--- src/rtl/register_pipe_en.sv ---
// register_pipe_en: DEPTH-stage elastic pipeline register, WIDTH bits, valid/ready at both ends.
// Latency: DEPTH cycles from in_fire to out_valid on an empty pipe; 1 word/cycle throughput.
// Backpressure: combinational ready chain from out_ready to in_ready; bubbles collapse while stalled.
//
// Ports:
//   clk, rst (async active-high), flush (sync clear of all entries)
//   in_valid / in_data / in_ready    : upstream handshake
//   out_valid / out_data / out_ready : downstream handshake (last stage)
//   occupancy                        : registered count of entries held
//
// Optional feature macro REGISTER_PIPE_SKID_EN: adds an input skid register so in_ready
// becomes a flop, breaking the out_ready -> in_ready path; capacity grows to DEPTH+1.

module register_pipe_en #(
    parameter int WIDTH = 32,
    parameter int DEPTH = 2,
    localparam int CNT_W = $clog2(DEPTH + 2)
) (
    input  logic             clk,
    input  logic             rst,
    input  logic             flush,
    input  logic             in_valid,
    input  logic [WIDTH-1:0] in_data,
    output logic             in_ready,
    output logic             out_valid,
    output logic [WIDTH-1:0] out_data,
    input  logic             out_ready,
    output logic [CNT_W-1:0] occupancy
);

    logic [DEPTH-1:0]            v_q, v_d;
    logic [DEPTH-1:0]            ld;
    logic [DEPTH-1:0][WIDTH-1:0] d_q, d_d;
    logic [CNT_W-1:0]            occ_q, occ_d;
    logic                        in_fire, out_fire;
    logic                        s0_vld;
    logic [WIDTH-1:0]            s0_dat;

    // A stage may take a new word when it is empty or when its own word moves on
    // this cycle. Walking the chain from the output back to the input lets a word
    // slide into an empty successor even while the output stage is stalled.
    always_comb begin
        logic go;
        ld = '0;
        go = out_ready || !v_q[DEPTH-1];
        ld[DEPTH-1] = go;
        for (int i = DEPTH - 2; i >= 0; i--) begin
            go    = go || !v_q[i];
            ld[i] = go;
        end
    end

    assign out_fire  = v_q[DEPTH-1] && out_ready;
    assign out_valid = v_q[DEPTH-1];
    assign out_data  = d_q[DEPTH-1];
    assign occupancy = occ_q;

`ifdef REGISTER_PIPE_SKID_EN
    logic             skid_vld_q, skid_vld_d;
    logic [WIDTH-1:0] skid_dat_q, skid_dat_d;
    logic             in_rdy_q, in_rdy_d;

    // in_ready comes from a flop; flush and rst still gate it so no word is taken
    // in a flush cycle or while reset is held.
    assign in_ready = in_rdy_q && !flush && !rst;
    assign in_fire  = in_valid && in_ready;

    always_comb begin
        // The skid word is older than anything on in_data, so it feeds stage 0 first.
        s0_vld     = skid_vld_q || in_fire;
        s0_dat     = skid_vld_q ? skid_dat_q : in_data;
        skid_dat_d = skid_dat_q;
        if (flush) begin
            skid_vld_d = 1'b0;
        end else if (skid_vld_q) begin
            skid_vld_d = !ld[0];
        end else begin
            skid_vld_d = in_fire && !ld[0];
        end
        if (!skid_vld_q && in_fire && !ld[0]) begin
            skid_dat_d = in_data;
        end
        in_rdy_d = !skid_vld_d;
    end

    always_ff @(posedge clk or posedge rst) begin
        if (rst) begin
            skid_vld_q <= 1'b0;
            in_rdy_q   <= 1'b1;
        end else begin
            skid_vld_q <= skid_vld_d;
            in_rdy_q   <= in_rdy_d;
        end
    end

    always_ff @(posedge clk) begin
        skid_dat_q <= skid_dat_d;
    end
`else
    assign in_ready = ld[0] && !flush && !rst;
    assign in_fire  = in_valid && in_ready;
    assign s0_vld   = in_fire;
    assign s0_dat   = in_data;
`endif

    always_comb begin
        v_d = v_q;
        d_d = d_q;
        if (ld[0]) begin
            v_d[0] = s0_vld;
            d_d[0] = s0_dat;
        end
        for (int i = 1; i < DEPTH; i++) begin
            if (ld[i]) begin
                v_d[i] = v_q[i-1];
                d_d[i] = d_q[i-1];
            end
        end
        if (flush) begin
            v_d = '0;
        end
        occ_d = flush ? '0 : occ_q + CNT_W'(in_fire) - CNT_W'(out_fire);
    end

    always_ff @(posedge clk or posedge rst) begin
        if (rst) begin
            v_q   <= '0;
            occ_q <= '0;
        end else begin
            v_q   <= v_d;
            occ_q <= occ_d;
        end
    end

    // Only the output stage data is reset so out_data reads 0 during reset;
    // inner stage data is qualified by its valid bit and needs no reset.
    for (genvar i = 0; i < DEPTH; i++) begin : g_stage
        logic [WIDTH-1:0] dat_q;
        if (i == DEPTH - 1) begin : g_out
            always_ff @(posedge clk or posedge rst) begin
                if (rst) begin
                    dat_q <= '0;
                end else begin
                    dat_q <= d_d[i];
                end
            end
        end else begin : g_mid
            always_ff @(posedge clk) begin
                dat_q <= d_d[i];
            end
        end
        assign d_q[i] = dat_q;
    end

endmodule
--- config.mk ---
export PLATFORM = asap7
export DESIGN_NAME = register_pipe_en
export DESIGN_NICKNAME = d
export VERILOG_FILES = /design/src/rtl/register_pipe_en.sv
export SDC_FILE = /design/constraint.sdc
export NUM_CORES = 1
export LEC_CHECK = 0
export BUFFER_PORTS_ARGS = -buffer_cell BUFx2_ASAP7_75t_R
export CORE_ASPECT_RATIO = 1.25
export CORE_MARGIN = 1
export CORE_UTILIZATION = 58
export CORNER = BC
export DETAILED_ROUTE_END_ITERATION = 6
export PLACE_DENSITY = 0.94
export SYNTH_ARGS = -nofsm -noshare
export SYNTH_HDL_FRONTEND = slang
export SYNTH_SLANG_ARGS = --single-unit
--- constraint.sdc ---
# times in ps, capacitances in fF
create_clock -name clk -period 300 [get_ports clk]
set_clock_uncertainty 15 [all_clocks]
set_input_delay 30 -clock clk [delete_from_list [all_inputs] [get_ports clk]]
set_output_delay 30 -clock clk [all_outputs]
set_load 2 [all_outputs]
--- asap7_excerpts/config.mk ---
# Some lines of asap7/config.mk
# The design's config.mk overrides what is set with ?=.
export DONT_USE_CELLS          = *x1p*_ASAP7* *xp*_ASAP7*
export DONT_USE_CELLS          += SDF* ICG*
export MIN_ROUTING_LAYER       ?= M2
export MIN_CLK_ROUTING_LAYER   ?= M4
export MAX_ROUTING_LAYER       ?= M7
--- asap7_excerpts/tech.lef ---
# Some lines of asap7/lef/asap7_tech_1x_201209.lef
LAYER M1
  TYPE ROUTING ;
  DIRECTION VERTICAL ;
  PITCH 0.036 ;
  WIDTH 0.018 ;
END M1
LAYER M2
  TYPE ROUTING ;
  DIRECTION HORIZONTAL ;
  WIDTH 0.018 ;
  PITCH 0.045 0.036 ;
END M2
LAYER M3
  TYPE ROUTING ;
  DIRECTION VERTICAL ;
  PITCH 0.036 ;
  WIDTH 0.018 ;
END M3
LAYER M4
  TYPE ROUTING ;
  DIRECTION HORIZONTAL ;
  PITCH 0.048 ;
  WIDTH 0.024 ;
END M4
LAYER M5
  TYPE ROUTING ;
  DIRECTION VERTICAL ;
  PITCH 0.048 ;
  WIDTH 0.024 ;
END M5
LAYER M6
  TYPE ROUTING ;
  DIRECTION HORIZONTAL ;
  PITCH 0.064 ;
  WIDTH 0.032 ;
END M6
LAYER M7
  TYPE ROUTING ;
  DIRECTION VERTICAL ;
  PITCH 0.064 ;
  WIDTH 0.032 ;
  TYPE ROUTING ;
  DIRECTION VERTICAL ;
END M7
# Some lines of asap7/lef/asap7sc7p5t_28_R_1x_220121a.lef
SITE asap7sc7p5t
  CLASS CORE ;
  SIZE 0.054 BY 0.270 ;
END asap7sc7p5t
--- asap7_excerpts/setRC.tcl ---
# Some lines of asap7/setRC.tcl
# kohm/um and fF/um, for estimates until the routed wires are extracted.
set_layer_rc -layer M2 -resistance 4.62311E-02 -capacitance 1.84542E-01
set_layer_rc -layer M3 -resistance 3.63251E-02 -capacitance 1.53955E-01
set_layer_rc -layer M4 -resistance 2.03083E-02 -capacitance 1.89434E-01
set_layer_rc -layer M5 -resistance 1.93005E-02 -capacitance 1.71593E-01
set_layer_rc -layer M6 -resistance 1.18619E-02 -capacitance 1.76146E-01
set_layer_rc -layer M7 -resistance 1.25311E-02 -capacitance 1.47030E-01
set_wire_rc -signal -resistance 3.23151E-02 -capacitance 1.73323E-01
set_wire_rc -clock -resistance 5.13971E-02 -capacitance 1.44549E-01
--- asap7_excerpts/cells.lib ---
/* Excerpt of the cell library that the flow read, with its values unchanged. Cells: for some kinds
   of gate, the type with the most instances after synthesis (run 1). Some cells of the worst setup
   path after synthesis (run 1) are included. Some of that path's arcs have their delay table, in
   full. Further tables are examples, with their first few index points only. Units and nominal
   conditions, the same in each file, are given once. Other cells, attributes and tables are
   omitted. */
/* asap7/lib/NLDM/asap7sc7p5t_INVBUF_RVT_FF_nldm_220122.lib.gz */
library (asap7sc7p5t_INVBUF_RVT_FF_nldm_211120) {
  delay_model : table_lookup;
  capacitive_load_unit (1,ff);
  leakage_power_unit : "1pW";
  time_unit : "1ps";
  voltage_unit : "1V";
  nom_temperature : 0;
  nom_voltage : 0.77;
  operating_conditions (PVT_0P77V_0C) {
    process : 1;
    temperature : 0;
    voltage : 0.77;
  }
  lu_table_template (delay_template_7x7_x1) {
    variable_1 : input_net_transition;
    variable_2 : total_output_net_capacitance;
  }
  cell (BUFx6f_ASAP7_75t_R) {
    area : 0.1458;
    pin (Y) {
      direction : output;
      function : "A";
      timing () {
        related_pin : "A";
        timing_sense : positive_unate;
        timing_type : combinational;
        cell_fall (delay_template_7x7_x1) {
          index_1 ("5, 10, 20, 40, 80, 160, 320");
          index_2 ("2.88, 5.76, 11.52, 23.04, 46.08, 92.16, 184.32");
          values ( \
            "11.6621, 13.293, 16.0337, 20.8956, 30.1405, 48.369, 84.7359", \
            "13.3651, 14.9841, 17.745, 22.5971, 31.841, 50.0699, 86.4332", \
            "16.4406, 18.0847, 20.795, 25.6444, 34.9128, 53.1437, 89.5148", \
            "20.8547, 22.59, 25.426, 30.38, 39.6808, 57.9089, 94.2168", \
            "27.0463, 28.9333, 31.9833, 37.1106, 46.4456, 64.7215, 101.006", \
            "35.7222, 37.8226, 41.1084, 46.4533, 55.8543, 74.0139, 110.301", \
            "48.2373, 50.5824, 54.2681, 60.1279, 69.7688, 87.9994, 124.265" \
          );
        }
      }
    }
    pin (A) {
      direction : input;
      capacitance : 1.33316;
    }
  }
  cell (INVx1_ASAP7_75t_R) {
    area : 0.04374;
    leakage_power () {
      value : 32.6162;
    }
    pin (Y) {
      direction : output;
      function : "!A";
    }
    pin (A) {
      direction : input;
      capacitance : 0.683716;
    }
  }
}
/* asap7/lib/NLDM/asap7sc7p5t_OA_RVT_FF_nldm_211120.lib.gz */
library (asap7sc7p5t_OA_RVT_FF_nldm_211120) {
  power_lut_template (power_template_7x7_x1) {
    variable_1 : input_transition_time;
    variable_2 : total_output_net_capacitance;
  }
  cell (OA21x2_ASAP7_75t_R) {
    area : 0.10206;
    leakage_power () {
      value : 118.393;
    }
    pin (Y) {
      direction : output;
      function : "(A1 * B) + (A2 * B)";
      internal_power () {
        related_pin : "B";
        when : "(!A1 * A2)";
        rise_power (power_template_7x7_x1) {
          index_1 ("5, 10, 20");
          index_2 ("1.44, 2.88");
          values ( \
            "0.2211, 0.231332", \
            "0.215092, 0.224645", \
            "0.210249, 0.217085" \
          );
        }
      }
    }
    pin (A1) {
      direction : input;
      capacitance : 0.618357;
    }
    pin (A2) {
      direction : input;
      capacitance : 0.64849;
    }
    pin (B) {
      direction : input;
      capacitance : 0.636321;
    }
  }
}
/* asap7/lib/NLDM/asap7sc7p5t_SIMPLE_RVT_FF_nldm_211120.lib.gz */
library (asap7sc7p5t_SIMPLE_RVT_FF_nldm_250407) {
  lu_table_template (delay_template_7x7) {
    variable_1 : input_net_transition;
    variable_2 : total_output_net_capacitance;
  }
  cell (AND2x2_ASAP7_75t_R) {
    area : 0.08748;
    pin (Y) {
      direction : output;
      function : "(A * B)";
      timing () {
        related_pin : "A";
        timing_sense : positive_unate;
        timing_type : combinational;
        cell_fall (delay_template_7x7) {
          index_1 ("5, 10, 20, 40, 80, 160, 320");
          index_2 ("1.44, 2.88, 5.76, 11.52, 23.04, 46.08, 92.16");
          values ( \
            "14.7889, 17.0451, 20.8803, 27.86, 41.3652, 68.1907, 121.715", \
            "16.4898, 18.7461, 22.5859, 29.5735, 43.0813, 69.8785, 123.438", \
            "19.8157, 22.0731, 25.917, 32.9184, 46.4411, 73.2667, 126.787", \
            "25.0816, 27.4386, 31.3662, 38.4146, 51.9648, 78.7589, 132.277", \
            "32.54, 35.0937, 39.1746, 46.3279, 59.9448, 86.7175, 140.217", \
            "43.3031, 46.1448, 50.5439, 57.8752, 71.442, 98.2539, 151.8", \
            "59.4116, 62.6412, 67.507, 75.2738, 89.032, 115.719, 169.205" \
          );
        }
      }
    }
    pin (A) {
      direction : input;
      capacitance : 0.565527;
    }
    pin (B) {
      direction : input;
      capacitance : 0.577011;
    }
  }
  cell (NAND2x1_ASAP7_75t_R) {
    area : 0.08748;
    cell_leakage_power : 73.0228;
    leakage_power () {
      value : 73.0228;
    }
    pin (Y) {
      direction : output;
      function : "(!A) + (!B)";
    }
    pin (A) {
      direction : input;
      capacitance : 1.07898;
    }
    pin (B) {
      direction : input;
      capacitance : 1.08055;
    }
  }
}
/* asap7/lib/NLDM/asap7sc7p5t_SEQ_RVT_FF_nldm_220123.lib */
library (asap7sc7p5t_SEQ_RVT_FF_nldm_220123) {
  power_lut_template (passive_power_template_7x1) {
    variable_1 : input_transition_time;
  }
  cell (DFFASRHQNx1_ASAP7_75t_R) {
    area : 0.37908;
    leakage_power () {
      value : 190.671;
    }
    pin (QN) {
      direction : output;
      function : "IQN";
    }
    pin (CLK) {
      direction : input;
      capacitance : 0.503152;
      internal_power () {
        when : "(!D * !RESETN * !SETN * !QN)";
        rise_power (passive_power_template_7x1) {
          index_1 ("5, 10");
          values ( \
            "0.3345, 0.32966" \
          );
        }
      }
    }
    pin (D) {
      direction : input;
      capacitance : 0.623429;
    }
    pin (RESETN) {
      direction : input;
      capacitance : 0.802909;
    }
    pin (SETN) {
      direction : input;
      capacitance : 1.16446;
    }
    ff (IQN,IQNN) {
      clear : "!SETN";
      clocked_on : "CLK";
      next_state : "!D";
      preset : "!RESETN";
    }
  }
}
== Word level (Yosys, flattened, before mapping) ==
Index checks and enable logic that the tools add are counted.

* Register bits after elaboration: 68
* Bits of input ports: 37
* Output and inout port bits: 36

* Add/sub/neg operators: 2
* Mux-type cells: 4
* Reductions and logical operators: 12

{| class="wikitable"
|+ Operators with widths
! kind !! count
|-
| logical AND 1 bit || 4
|-
| logical NOT 1 bit || 4
|-
| two-way mux 2 bit || 2
|-
| nonzero test 2 bit || 2
|-
| adder 2 x 1 -> 2 bit || 1
|-
| logical OR 1 bit || 2
|-
| two-way mux 1 bit || 2
|-
| subtractor 2 x 1 -> 2 bit || 1
|}

== Longest topological paths before layout ==
Gate-level depths: netlist (run 1).

* Word-level depth: 9
* Mapped depth: 7
* Mapped depth without buffers: 4

== Worst setup path before layout (run 1) ==
No wires, ideal clock.

* Path kind: register to output
* From: reg v_q[1]
* To: out in_ready
* Data arrival time: 138.2 ps
* Required time: 255.0 ps
* Setup slack: 116.8 ps
* Cell stages (with the launch flop): 6
* Path through: DFFASRHQNx1 -> OR3x1 -> BUFx6f -> BUFx6f -> BUFx3 -> AND2x2

* Longest elaborated chain between the ends: 5

{| class="wikitable"
|+ RTL lines
! element !! line !! text
|-
| from (decl) || 31 || <nowiki>logic [DEPTH-1:0] v_q, v_d;</nowiki>
|-
| from (signal assigned) || 130 || <nowiki>v_q <= v_d;</nowiki>
|-
| logical NOT 1 bit || 45 || <nowiki>go = out_ready || !v_q[DEPTH-1];</nowiki>
|-
| logical OR 1 bit || 45 ||
|-
| logical OR 1 bit || 48 || <nowiki>go = go || !v_q[i];</nowiki>
|-
| logical AND 1 bit (2 in series) || 100 || <nowiki>assign in_ready = ld[0] && !flush && !rst;</nowiki>
|-
| to (decl) || 24 || <nowiki>output logic in_ready,</nowiki>
|}

No other way between the ends.

== Worst setup path after layout (run 1) ==
Ends and elaborated chain as after synthesis.

== Cells and area after synthesis (run 1), for the excerpt's cell types ==
{| class="wikitable"
|+ Cells by type
! cell type !! count !! area of all instances (um2)
|-
| INVx1 || 37 || 1.618
|-
| DFFASRHQNx1 || 36 || 13.647
|-
| OA21x2 || 36 || 3.674
|-
| NAND2x1 || 34 || 2.974
|-
| BUFx6f || 4 || 0.583
|-
| AND2x2 || 1 || 0.087
|-
| types not in the excerpt (17) || 126 || 17.744
|-
| all cells || 274 || 40.328
|}

== Slew, load and delay along the worst setup path after synthesis (run 1) ==
No wires, ideal clock.

* Path kind: register to output
* Launch clock arrival: 0.0 ps

{| class="wikitable"
|+ Arcs
! cell type !! pins !! edges !! slew at the input (ps) !! fanout !! load capacitance (fF) !! arc delay (ps) !! output arrival (ps)
|-
| DFFASRHQNx1 || CLK->QN || rise->fall || 0.0 || 4 || 2.53 || 43.7 || 43.7
|-
| OR3x1 || A->Y || fall->fall || 24.9 || 1 || 1.33 || 25.4 || 69.0
|-
| BUFx6f || A->Y || fall->fall || 11.8 || 5 || 4.42 || 14.8 || 83.8
|-
| BUFx6f || A->Y || fall->fall || 7.2 || 10 || 10.02 || 16.1 || 99.9
|-
| BUFx3 || A->Y || fall->fall || 11.9 || 10 || 6.71 || 19.5 || 119.4
|-
| AND2x2 || A->Y || fall->fall || 14.3 || 1 || 2.00 || 18.8 || 138.2
|}

* Data arrival time: 138.2 ps
* Required time: 255.0 ps
* Setup slack: 116.8 ps

==> metrics.md, run 1 <==
| Metric | Value |
|---|---|
| Largest net degree at the start of global routing | `35` |
| Yosys top cell area share | `about a third` |
| Most common cell after layout, fill and taps aside | `BUFx2` |
| Worst EP required | `approximately 260 ps` |
| Clock buffer depth | `2` |
| Post-synth cell types | `23` |
| FILL cells | `315` |
| Num CTS Buffers | `9` |
| Slew HR | `63.97%` |
| Cells on worst reg2reg path | `4` |
| IO Pins | `73` |
| Total number of vias | `2940` |
| Vias/cell | `5.632` |
| Leakage | `between 20 and 30 nW` |
| M4 usage | `between 3 and 4%` |
| Register area share after synthesis | `56.98%` |
| CP arrival | `approximately 180 ps` |
| Top cells by area, synth | `DFFASRHQNx1, DFFHQNx1, OA21x2` |
| Post-CTS Hold Buffers | `a little under 70` |
| CTS tree | `done` |
| First-pass GRT wire length | `~1.2 mm` |
| Setup bufs post-CTS | `0` |
| Drc violations | `0` |
| Final number of setup-violating endpoints | `0` |
| Share of cells above drive strength 1 | `44.93%` |
| Initial core utilization | `between 50% and 60%` |
| Tcrit/Tclk final | `roughly three quarters` |
| Die ar. | `107.1 um^2` |
| R2r setup slk | `110 ps` |
| Startpoint types | `register` |
| Placement Rows | `34` |
| Mapped Cells | `~270` |
| Hold Fails Final Rpt | `0` |
| Peak VDD IR | `3.282 mV` |
| CP max-delay cell | `DFFASRHQNx1` |
| Largest area contributor in the netlist | `DFFASRHQNx1` |
| Setup TNS | `0 ps` |
| Outcome | `complete, no violations` |
| HP Class | `in2reg` |
| Worst Tran Pin Value | `around 120 ps` |
| Wire per inst | `1.437 um` |
| Core area | `between 60 and 70 um^2` |
| Crit path max fanout | `13` |
| First DRT Iteration DRCs | `33` |
| MaxCap Viol Count | `0` |
| Finished Cell Area | `54.49 um^2` |
| All-Layer GR Usage | `9.047%` |
| Vias in the first global route | `2958` |
| Crit-path max cell delay | `52 ps` |
| Antenna fix cells | `0` |
| Clk root buf | `BUFx2` |
| Post-synthesis sequential element count | `68` |
| Maximum operating frequency | `4.418 GHz` |
| Post-route ant nets | `0` |
| Buffers added on ports | `72` |
| Drt total wl | `750 um` |
| CP Capture Type | `output pin` |
| Nets | `486` |
| Dpl cell area | `47.98 um^2` |
| Final min period | `between 200 and 250 ps` |
| Post-CTS sizing | `0` |
| Grt M2 use | `around 17%` |
| M3 global-route usage | `20.43%` |
| Clk sinks | `68` |
| Most frequent cells in the layout | `BUFx2, INVx1, OA21x2, DFFASRHQNx1, TIEHIx1` |
| Routability congestion estimate from global placement | `0.5235` |
| RSZ-0062 raised after global routing | `no` |
| Clock latency on the worst-skew pair | `between 40 and 50 ps` |
| H-tree levels | `3` |
| Hpwl dp | `496.8 um` |
| Gr ovfl total | `0` |
| Worst Hold Depth | `4` |
| Gr busiest metal | `M3` |
| Layout area overhead | `35.11%` |
| Reg area | `between 20 and 25 um^2` |
| Power per standard cell area | `12010 nW/um^2` |
| Multi-input logic area | `14.08 um^2` |
| Synth Area per Inst | `approximately 0.15 um^2` |
| Synthesized area | `40.33 um^2` |
| Die W | `9.458 um` |
| Detailed Routing Iterations Pass 1 | `3` |
| Clk slew on worst S/H paths | `~26 ps` |
| Slew Limit Fails | `0` |
| Setup Crit Path Kind | `reg2out` |
| Crit path cell chain | `OR3x2 -> AND2x2 -> BUFx2` |
| Synth Warn # | `1` |
| Die Ht | `roughly 11 um` |
-- synth_stat cells, drive strengths merged --
cell and number:
AND2 1, NOR2 34, AO21 33, DFFASRHQN 36, TIEHI 1, INV 37, NAND3 1, OR2 1
NAND2 34, OR3 2, NOR3 1, AOI21 2, OA21 36, DFFHQN 32, AND5 2, BUF 17
AND3 3, OAI21 1
-- final timing paths --
path                                   from              endpoint
worst max-delay path                 v_q[1]              in_ready
worst min-delay path            in_data[22]  g_stage[0].dat_q[22]
worst max register to register       v_q[1]  g_stage[0].dat_q[30]
worst min register to register       v_q[0]                v_q[1]
max in group asynchronous               rst          out_data[21]
min in group asynchronous               rst          occupancy[0]
-- kinds of logic after synthesis --
| group | synth area share (%) |
|---|---|
| DFF | 56.98 |
| other | 0.1085 |
| AOI/OAI and AO/OA | 17.17 |
| and+or+nand+nor | 17.72 |
| buffers and inverters | 8.026 |
-- state kept, by name, summed over array words and instances, names as in the netlist --
name / flops
out_data: 32
g_stage.dat_q: 32
occupancy: 2
v_q: 2
-- power breakdown --
part | internal [mW] | switching, mW
Clock | 0.0993 | 0.114
Sequential | 0.317 | 0.0128
Combinational | 0.0607 | 0.0509
-- critical path: cells and delay by family (launching register included) --
kind	cells	cell delay (ps)
DFF	1	51
buffers and inverters	1	15
and+or+nand+nor	2	69
-- layer usage --
layer  vias up  wire length, um
M5           0               45
M4          52               66
M1        1169                -
M7           -                0
M2        1553              240
M6           0                0
M3         166              398
-- area by class of cell --
| cell class | count | share of cell area, % |
|---|---|---|
| clock buffer | 15 | 2.569 |
| tie | 36 | 2.890 |
| timing repair buffer | 146 | 19.78 |
| sequential | 68 | 42.17 |
| multi-input combinational | 151 | 25.85 |
| inverter | 37 | 2.970 |
| tap | 68 | 3.639 |
| clock inverter | 1 | 0.1338 |
-- stage by stage --
step	hold WS, ps	worst slack, ps	total power, mW	utilization (%)	std cells
global placement	24.71	112.9	0.4286	70.65	437
floorplan	18.58	116.8	0.4005	-	309
global route	1.176	68.00	0.6722	80.23	522
detailed placement	24.90	108.7	0.4301	70.65	437
finish	3.974	73.64	0.6545	80.23	522
CTS	2.727	74.10	0.6549	80.23	522
No activity file was read; power rests on OpenSTA's default activity.
==> run 2: changes to the inputs <==
CORE_UTILIZATION = 49   (was 58)
PLACE_DENSITY = 0.85   (was 0.94)
clock period = 200 ps   (was 300 ps; I/O delays follow)
==> run 2 against run 1 <==
- the run now ends with setup timing unresolved
- global-route usage down 0.40 points
- sequential share of layout area down 2.7 points
- via count up 3.2%
- count of clock-buffer cells in the layout down 1
- clock power up 69%
- combinational power up 66%
- die area up 15%
- register-to-register slack worse by 110 ps
- worst hold slack better by 0.31 ps
- cell count up 9.0%
- total power up 59%
- non-clock buffer count up 41
- critical path type is now reg2reg
==> metrics.md, run 2 (same netlist as run 1, synthesis figures left out) <==
| Metric | Value |
|---|---|
| Levels on crit path | `6 (+3)` |
| Worst EP required | `224 ps (-31 ps)` |
| Gr ovfl total | `0 (unchanged)` |
| Worst reg2reg path endpoint | `g_stage[0].dat_q[19]` |
| Slew HR | `72.35% (+8.4 points)` |
| Hpwl dp | `485 um (-2.4%)` |
| H-tree levels | `3 (unchanged)` |
| Wire per inst | `1.409 um (-1.9%)` |
| Crit. Startpoint | `v_q[1]` |
| Leakage | `29.08 nW (+12%)` |
| R2r setup slk | `-4 ps (-114 ps)` |
| Drc violations | `0 (unchanged)` |
| Clk root buf | `BUFx2` |
| CP arrival | `228 ps (+46 ps)` |
| CP Capture Type | `register` |
| Crit-path max cell delay | `46 ps (-5 ps)` |
| Vias/cell | `5.330 (-5.4%)` |
| Clock latency on the worst-skew pair | `46 ps (+2 ps)` |
| HP Class | `in2reg` |
| Die W | `10.11 um (+6.9%)` |
| Startpoint types | `register` |
| Failing checks | `setup timing` |
| Share of cells above drive strength 1 | `49.49% (+4.6 points)` |
| Antenna fix cells | `0 (unchanged)` |
| CP top delay family | `buffers and inverters` |
| Clock buffer depth | `2 (unchanged)` |
| Most frequent cells in the layout | `BUFx2, INVx1, OA21x2, DFFASRHQNx1, TIEHIx1` |
| Final cell count without fillers | `569 (+9.0%)` |
| Largest net degree at the start of global routing | `48 (+37%)` |
| MaxCap Viol Count | `0 (unchanged)` |
| All-Layer GR Usage | `8.644% (-0.40 points)` |
| Buffers added on ports | `72 (unchanged)` |
| Clk sinks | `68 (unchanged)` |
| Worst Tran Pin Value | `88.49 ps (-26.80 ps)` |
| FILL cells | `412 (+31%)` |
| Overall Power | `1.039 mW (+59%)` |
| Most common cell after layout, fill and taps aside | `BUFx2` |
| FF-to-FF Start | `v_q[1]` |
| First-pass GRT wire length | `1.324 mm (+7.3%)` |
| Outcome | `finished, violations left` |
| Clk slew on worst S/H paths | `24 ps (-2 ps)` |
| Peak VDD IR | `4.490 mV (+37%)` |
| Multi-input logic area | `14.14 um^2 (+0.41%)` |
| Core area | `80.38 um^2 (+18%)` |
| Final min period | `203.7 ps` |
| Post-route ant nets | `0 (unchanged)` |
| Hold_ws | `4.283 ps (+0.3082 ps)` |
| Final worst slack | `-3.664 ps (-77.30 ps)` |
| Maximum operating frequency | `4.910 GHz` |
| IO Pins | `73 (unchanged)` |
| Num CTS Buffers | `9 (unchanged)` |
| Detailed Routing Iterations Pass 1 | `4 (+1)` |
| Reg area | `22.98 um^2 (unchanged)` |
| Crit path capture | `g_stage[0].dat_q[19]` |
| Layout area overhead | `44.33%` |
| Routability congestion estimate from global placement | `0.5118 (-2.2%)` |
| Die ar. | `122.8 um^2 (+15%)` |
| Power per standard cell area | `17860 nW/um^2 (+49%)` |
| RSZ-0062 raised after global routing | `yes` |
| Initial core utilization | `50.17% (-9.2 points)` |
| Crit path cell chain | `OR3x2 -> BUFx3 -> BUFx10 -> NOR2x1 -> AO21x1 -> BUFx2` |
| Crit path max fanout | `47 (+34)` |
| CP max-delay cell | `DFFASRHQNx1` |
| Final number of setup-violating endpoints | `10 (+10)` |
| Die Ht | `12.14 um (+7.2%)` |
| Setup TNS | `-18.42 ps (-18.42 ps)` |
| Drt total wl | `802 um (+6.9%)` |
| Slew Limit Fails | `0 (unchanged)` |
| First DRT Iteration DRCs | `53 (+61%)` |
| Placement Rows | `37 (+8.8%)` |
| CP Buf/Inv Count | `3 (+2)` |
| Cells after DPL | `443 (+1.4%)` |
| Tcrit/Tclk final | `101.8%` |
| Vias in the first global route | `3133 (+5.9%)` |
| Setup Crit Path Kind | `reg2reg` |
| CTS tree | `done` |
| Total number of vias | `3033 (+3.2%)` |
| Hold Fails Final Rpt | `0 (unchanged)` |
| Cells on worst reg2reg path | `6 (+2)` |
| Nets | `527 (+8.4%)` |
[run 2: changes by cell type in the layout (fill, tap and decap cells not counted), sizes merged]
cell / previous run / this run
INV: 38 / 39
BUF: 161 / 201
[run 2: worst reg2reg max path: stages (launching register included)]
cell	delay [ps]
DFFASRHQNx1	46
OR3x2	28
BUFx3	17
BUFx10	21
NOR2x1	41
AO21x1	14
BUFx2	13
[run 2: metrics by stage]
step	area [um^2]	util (%)	setup WS (ps)
detailed placement	48.22	59.99	18.04
CTS	57.80	71.90	2.964
finish	58.20	72.41	-3.664
global placement	48.22	59.99	19.94
global route	58.20	72.41	-7.863
floorplan	41.86	-	26.79
[run 2: repair_timing]
action,CTS,global route
resized for setup,2,5
hold buffers,103,3
hold endpoints to repair,72,37
pin swaps,1,1
setup endpoints to repair,1,16
setup buffers,4,0
[run 2: power breakdown]
part           total [mW]  switching, mW  internal, mW
registers           0.494         0.0187         0.475
clock network       0.359          0.180         0.179
logic               0.186         0.0809         0.105
total                1.04          0.280         0.759
[run 2: worst min-delay path by stage]
| stage | from | to | slack, ps | cells past startpoint |
|---|---|---|---|---|
| 6_report | flush | v_q[0] | 4 | 5 |
| 5_1_grt | in_data[4] | g_stage[0].dat_q[4] | 0.4 | 5 |
| 4_1_cts | rst | v_q[1] | -15 | 3 |
| 3_5_place_dp | flush | v_q[1] | 19 | 2 |
| 3_3_place_gp | flush | v_q[0] | 18 | 2 |
| 2_1_floorplan | in_data[0] | g_stage[0].dat_q[0] | 9 | 1 |
[run 2: layout make-up]
type                    instances  area share, %
multi-input cells             151          24.30
well taps                      74          3.707
clock buffers                  14          2.580
flip-flops and latches         68          39.48
inverters                      37          2.781
tie cells                      36          2.705
clock inverters                 2         0.2756
repair buffers                187          24.17
[run 2: per-layer routing]
metal	wire length (um)	vias up	GRT usage (%)
M1	-	1251	-
M5	52	0	5.206
M2	260	1580	15.85
M7	0	-	0
M3	428	145	18.49
M4	60	57	2.766
M6	0	0	0
==> run 3: changes to the inputs <==
MAX_ROUTING_LAYER = M5   (was default)
==> run 3 against run 2 <==
- the flow still finishes with violations (setup timing)
- die area stayed put
- critical path depth is the same
- combinational power hardly changed
- sequential share of layout area rose by 0.079 points
- critical endpoint unchanged
- count of clock-buffer cells in the layout grew 1
- utilization fell by 0.15 points
- via count increased by 1.9%
- worst hold slack worse by 2.5 ps
- highest routed layer unchanged
- cell count shrank 0.35%
- non-clock buffer count fell by 1
- sequential power about the same
==> metrics.md, run 3 (same netlist as run 1, synthesis figures left out) <==
| Metric | Value |
|---|---|
| Outcome | `finished, violations left` |
| Failing checks | `setup timing` |
| Vias/cell | `5.451 (+2.3%)` |
| CP Capture Type | `register` |
| Worst EP required | `223 ps (about the same)` |
| R2r setup slk | `-4 ps (about the same)` |
| Crit-path max cell delay | `46 ps (about the same)` |
| Routability congestion estimate from global placement | `0.5094 (-0.47%)` |
| IO Pins | `73 (unchanged)` |
| Clock buffer depth | `2 (unchanged)` |
| H-tree levels | `3 (unchanged)` |
| Psw | `273.3 uW (-2.4%)` |
| Crit path max fanout | `47 (unchanged)` |
| Slew Limit Fails | `0 (unchanged)` |
| Startpoint types | `register` |
| Hold Fails Final Rpt | `0 (unchanged)` |
| Hpwl dp | `470.6 um (-3.0%)` |
| CTS tree | `done` |
| Die W | `10.11 um (unchanged)` |
| Leakage | `28.92 nW (-0.55%)` |
| Nets | `526 (-0.19%)` |
| Slew HR | `71.87% (-0.48 points)` |
| Most common cell after layout, fill and taps aside | `BUFx2` |
| FILL cells | `388 (-5.8%)` |
| Post-route ant nets | `0 (unchanged)` |
| Place WS | `16.61 ps (-1.428 ps)` |
| Gr ovfl total | `0 (unchanged)` |
| Finished Cell Area | `58.09 um^2 (-0.20%)` |
| Switching Share | `26.88% (-0.051 points)` |
| Num CTS Buffers | `9 (unchanged)` |
| Total number of vias | `3091 (+1.9%)` |
| Worst Tran Pin Value | `90.03 ps (+1.536 ps)` |
| First-pass GRT wire length | `1.353 mm (+2.2%)` |
| Clk sinks | `68 (unchanged)` |
| Die ar. | `122.8 um^2 (unchanged)` |
| Clock latency on the worst-skew pair | `45 ps (about the same)` |
| Largest net degree at the start of global routing | `48 (unchanged)` |
| Final cell count without fillers | `567 (-0.35%)` |
| Cells after DPL | `443 (unchanged)` |
| Drt total wl | `803 um (+0.12%)` |
| Comb power frac | `18.2% (+0.3 points)` |
| Antenna fix cells | `0 (unchanged)` |
| CP max-delay cell | `DFFASRHQNx1` |
| Maximum operating frequency | `4.899 GHz (-0.22%)` |
| Final min period | `204.1 ps (+0.4536 ps)` |
| Clock power frac | `33.1% (-1.5 points)` |
| Tcrit/Tclk final | `102.1% (+0.23 points)` |
| Most frequent cells in the layout | `BUFx2, INVx1, OA21x2, DFFASRHQNx1, TIEHIx1` |
| First DRT Iteration DRCs | `32 (-40%)` |
| Initial core utilization | `50.17% (unchanged)` |
| Placement Rows | `37 (unchanged)` |
| Dpl cell area | `48.22 um^2 (unchanged)` |
| MaxCap Viol Count | `0 (unchanged)` |
| Final number of setup-violating endpoints | `9 (-1)` |
| Clk slew on worst S/H paths | `24 ps (about the same)` |
| Die Ht | `12.14 um (unchanged)` |
| Util after Layout | `72.27% (-0.15 points)` |
| Drc violations | `0 (unchanged)` |
| Clk root buf | `BUFx2` |
| RSZ-0062 raised after global routing | `yes` |
| Wire per inst | `1.416 um (+0.48%)` |
| Layout area overhead | `44.04%` |
| Power per standard cell area | `17500 nW/um^2 (-2.0%)` |
| Core area | `80.38 um^2 (unchanged)` |
| Detailed Routing Iterations Pass 1 | `3 (-1)` |
| Vias in the first global route | `3172 (+1.2%)` |
| Sequential Power Share | `48.6% (+1.1 points)` |
| HP Class | `in2reg` |
| Peak VDD IR | `4.131 mV (-8.0%)` |
| Hold_ws | `1.806 ps (-2.476 ps)` |
| Buffers added on ports | `72 (unchanged)` |
| Share of cells above drive strength 1 | `49.70% (+0.20 points)` |
| Setup Crit Path Kind | `reg2reg` |
| Crit path cell chain | `OR3x2 -> BUFx3 -> BUFx10 -> NOR2x1 -> AO21x1 -> BUFx2` |
| CP arrival | `227 ps (about the same)` |
| Int Power | `743.4 uW (-2.1%)` |
| All-Layer GR Usage | `11.41% (+2.8 points)` |
| Final worst slack | `-4.118 ps (-0.4536 ps)` |
run 3: cell count changes in the layout (fill, tap and decap cells not counted):
cell	before	now
BUFx4f	0	2
NOR2x1	34	32
NOR2x2	0	2
BUFx12	3	2
BUFx2	188	187
INVx3	1	0
INVx4	1	0
run 3: repair_timing:
action / CTS / global route
resized for setup: 2 / 7
cloned: 0 / 0
pin swaps: 1 / 2
endpoints found under the setup margin: 1 / 15
setup buffers: 4 / 0
endpoints found under the hold margin: 72 / 36
hold buffers: 103 / 2
run 3: power by group through the flow:
stage,sequential (mW),clock [mW],combinational (mW)
after CTS,0.494,0.336,0.182
after global routing,0.496,0.356,0.195
final,0.494,0.337,0.186
after detailed placement,0.509,0,0.136
after floorplan,0.507,0,0.0936
after global placement,0.508,0,0.135
run 3: per-stage QoR:
stage / power (mW) / TNS, ps
6_report: 1.017 / -21.73
5_1_grt: 1.047 / -21.48
4_1_cts: 1.012 / 0
3_5_place_dp: 0.6449 / 0
3_3_place_gp: 0.6432 / 0
2_1_floorplan: 0.6007 / 0
run 3: final timing paths:
check,endpoint,depth (start not counted),from
max,g_stage[0].dat_q[19],6,v_q[1]
min in group asynchronous,occupancy[0],5,rst
min,occupancy[0],4,out_ready
max in group asynchronous,out_data[20],5,rst
max reg2reg,g_stage[0].dat_q[19],6,v_q[1]
min reg2reg,out_data[24],2,g_stage[0].dat_q[24]
run 3: worst max-delay path: cells and delay by family, from the launching register on:
family | cells | cell delay (ps)
buf+inv | 3 | 51
flops | 1 | 46
simple gates | 2 | 43
compound gates | 1 | 14
run 3: layer usage:
metal,track usage [%],up-vias,wire length (um)
M1,-,1248,-
M7,-,-,0
M3,18.79,163,418
M5,4.226,0,46
M2,16.46,1626,273
M4,3.170,54,64
M6,-,0,0
run 3: area by class of cell:
type,instances,area (um^2),area share [%]
Tie cell,36,1.575,2.711
Tap cell,74,2.158,3.715
Clock buffer,15,1.502,2.585
Sequential cell,68,22.98,39.56
Inverter,37,1.618,2.786
Multi-Input combinational cell,151,14.26,24.55
Timing Repair Buffer,186,14.00,24.10
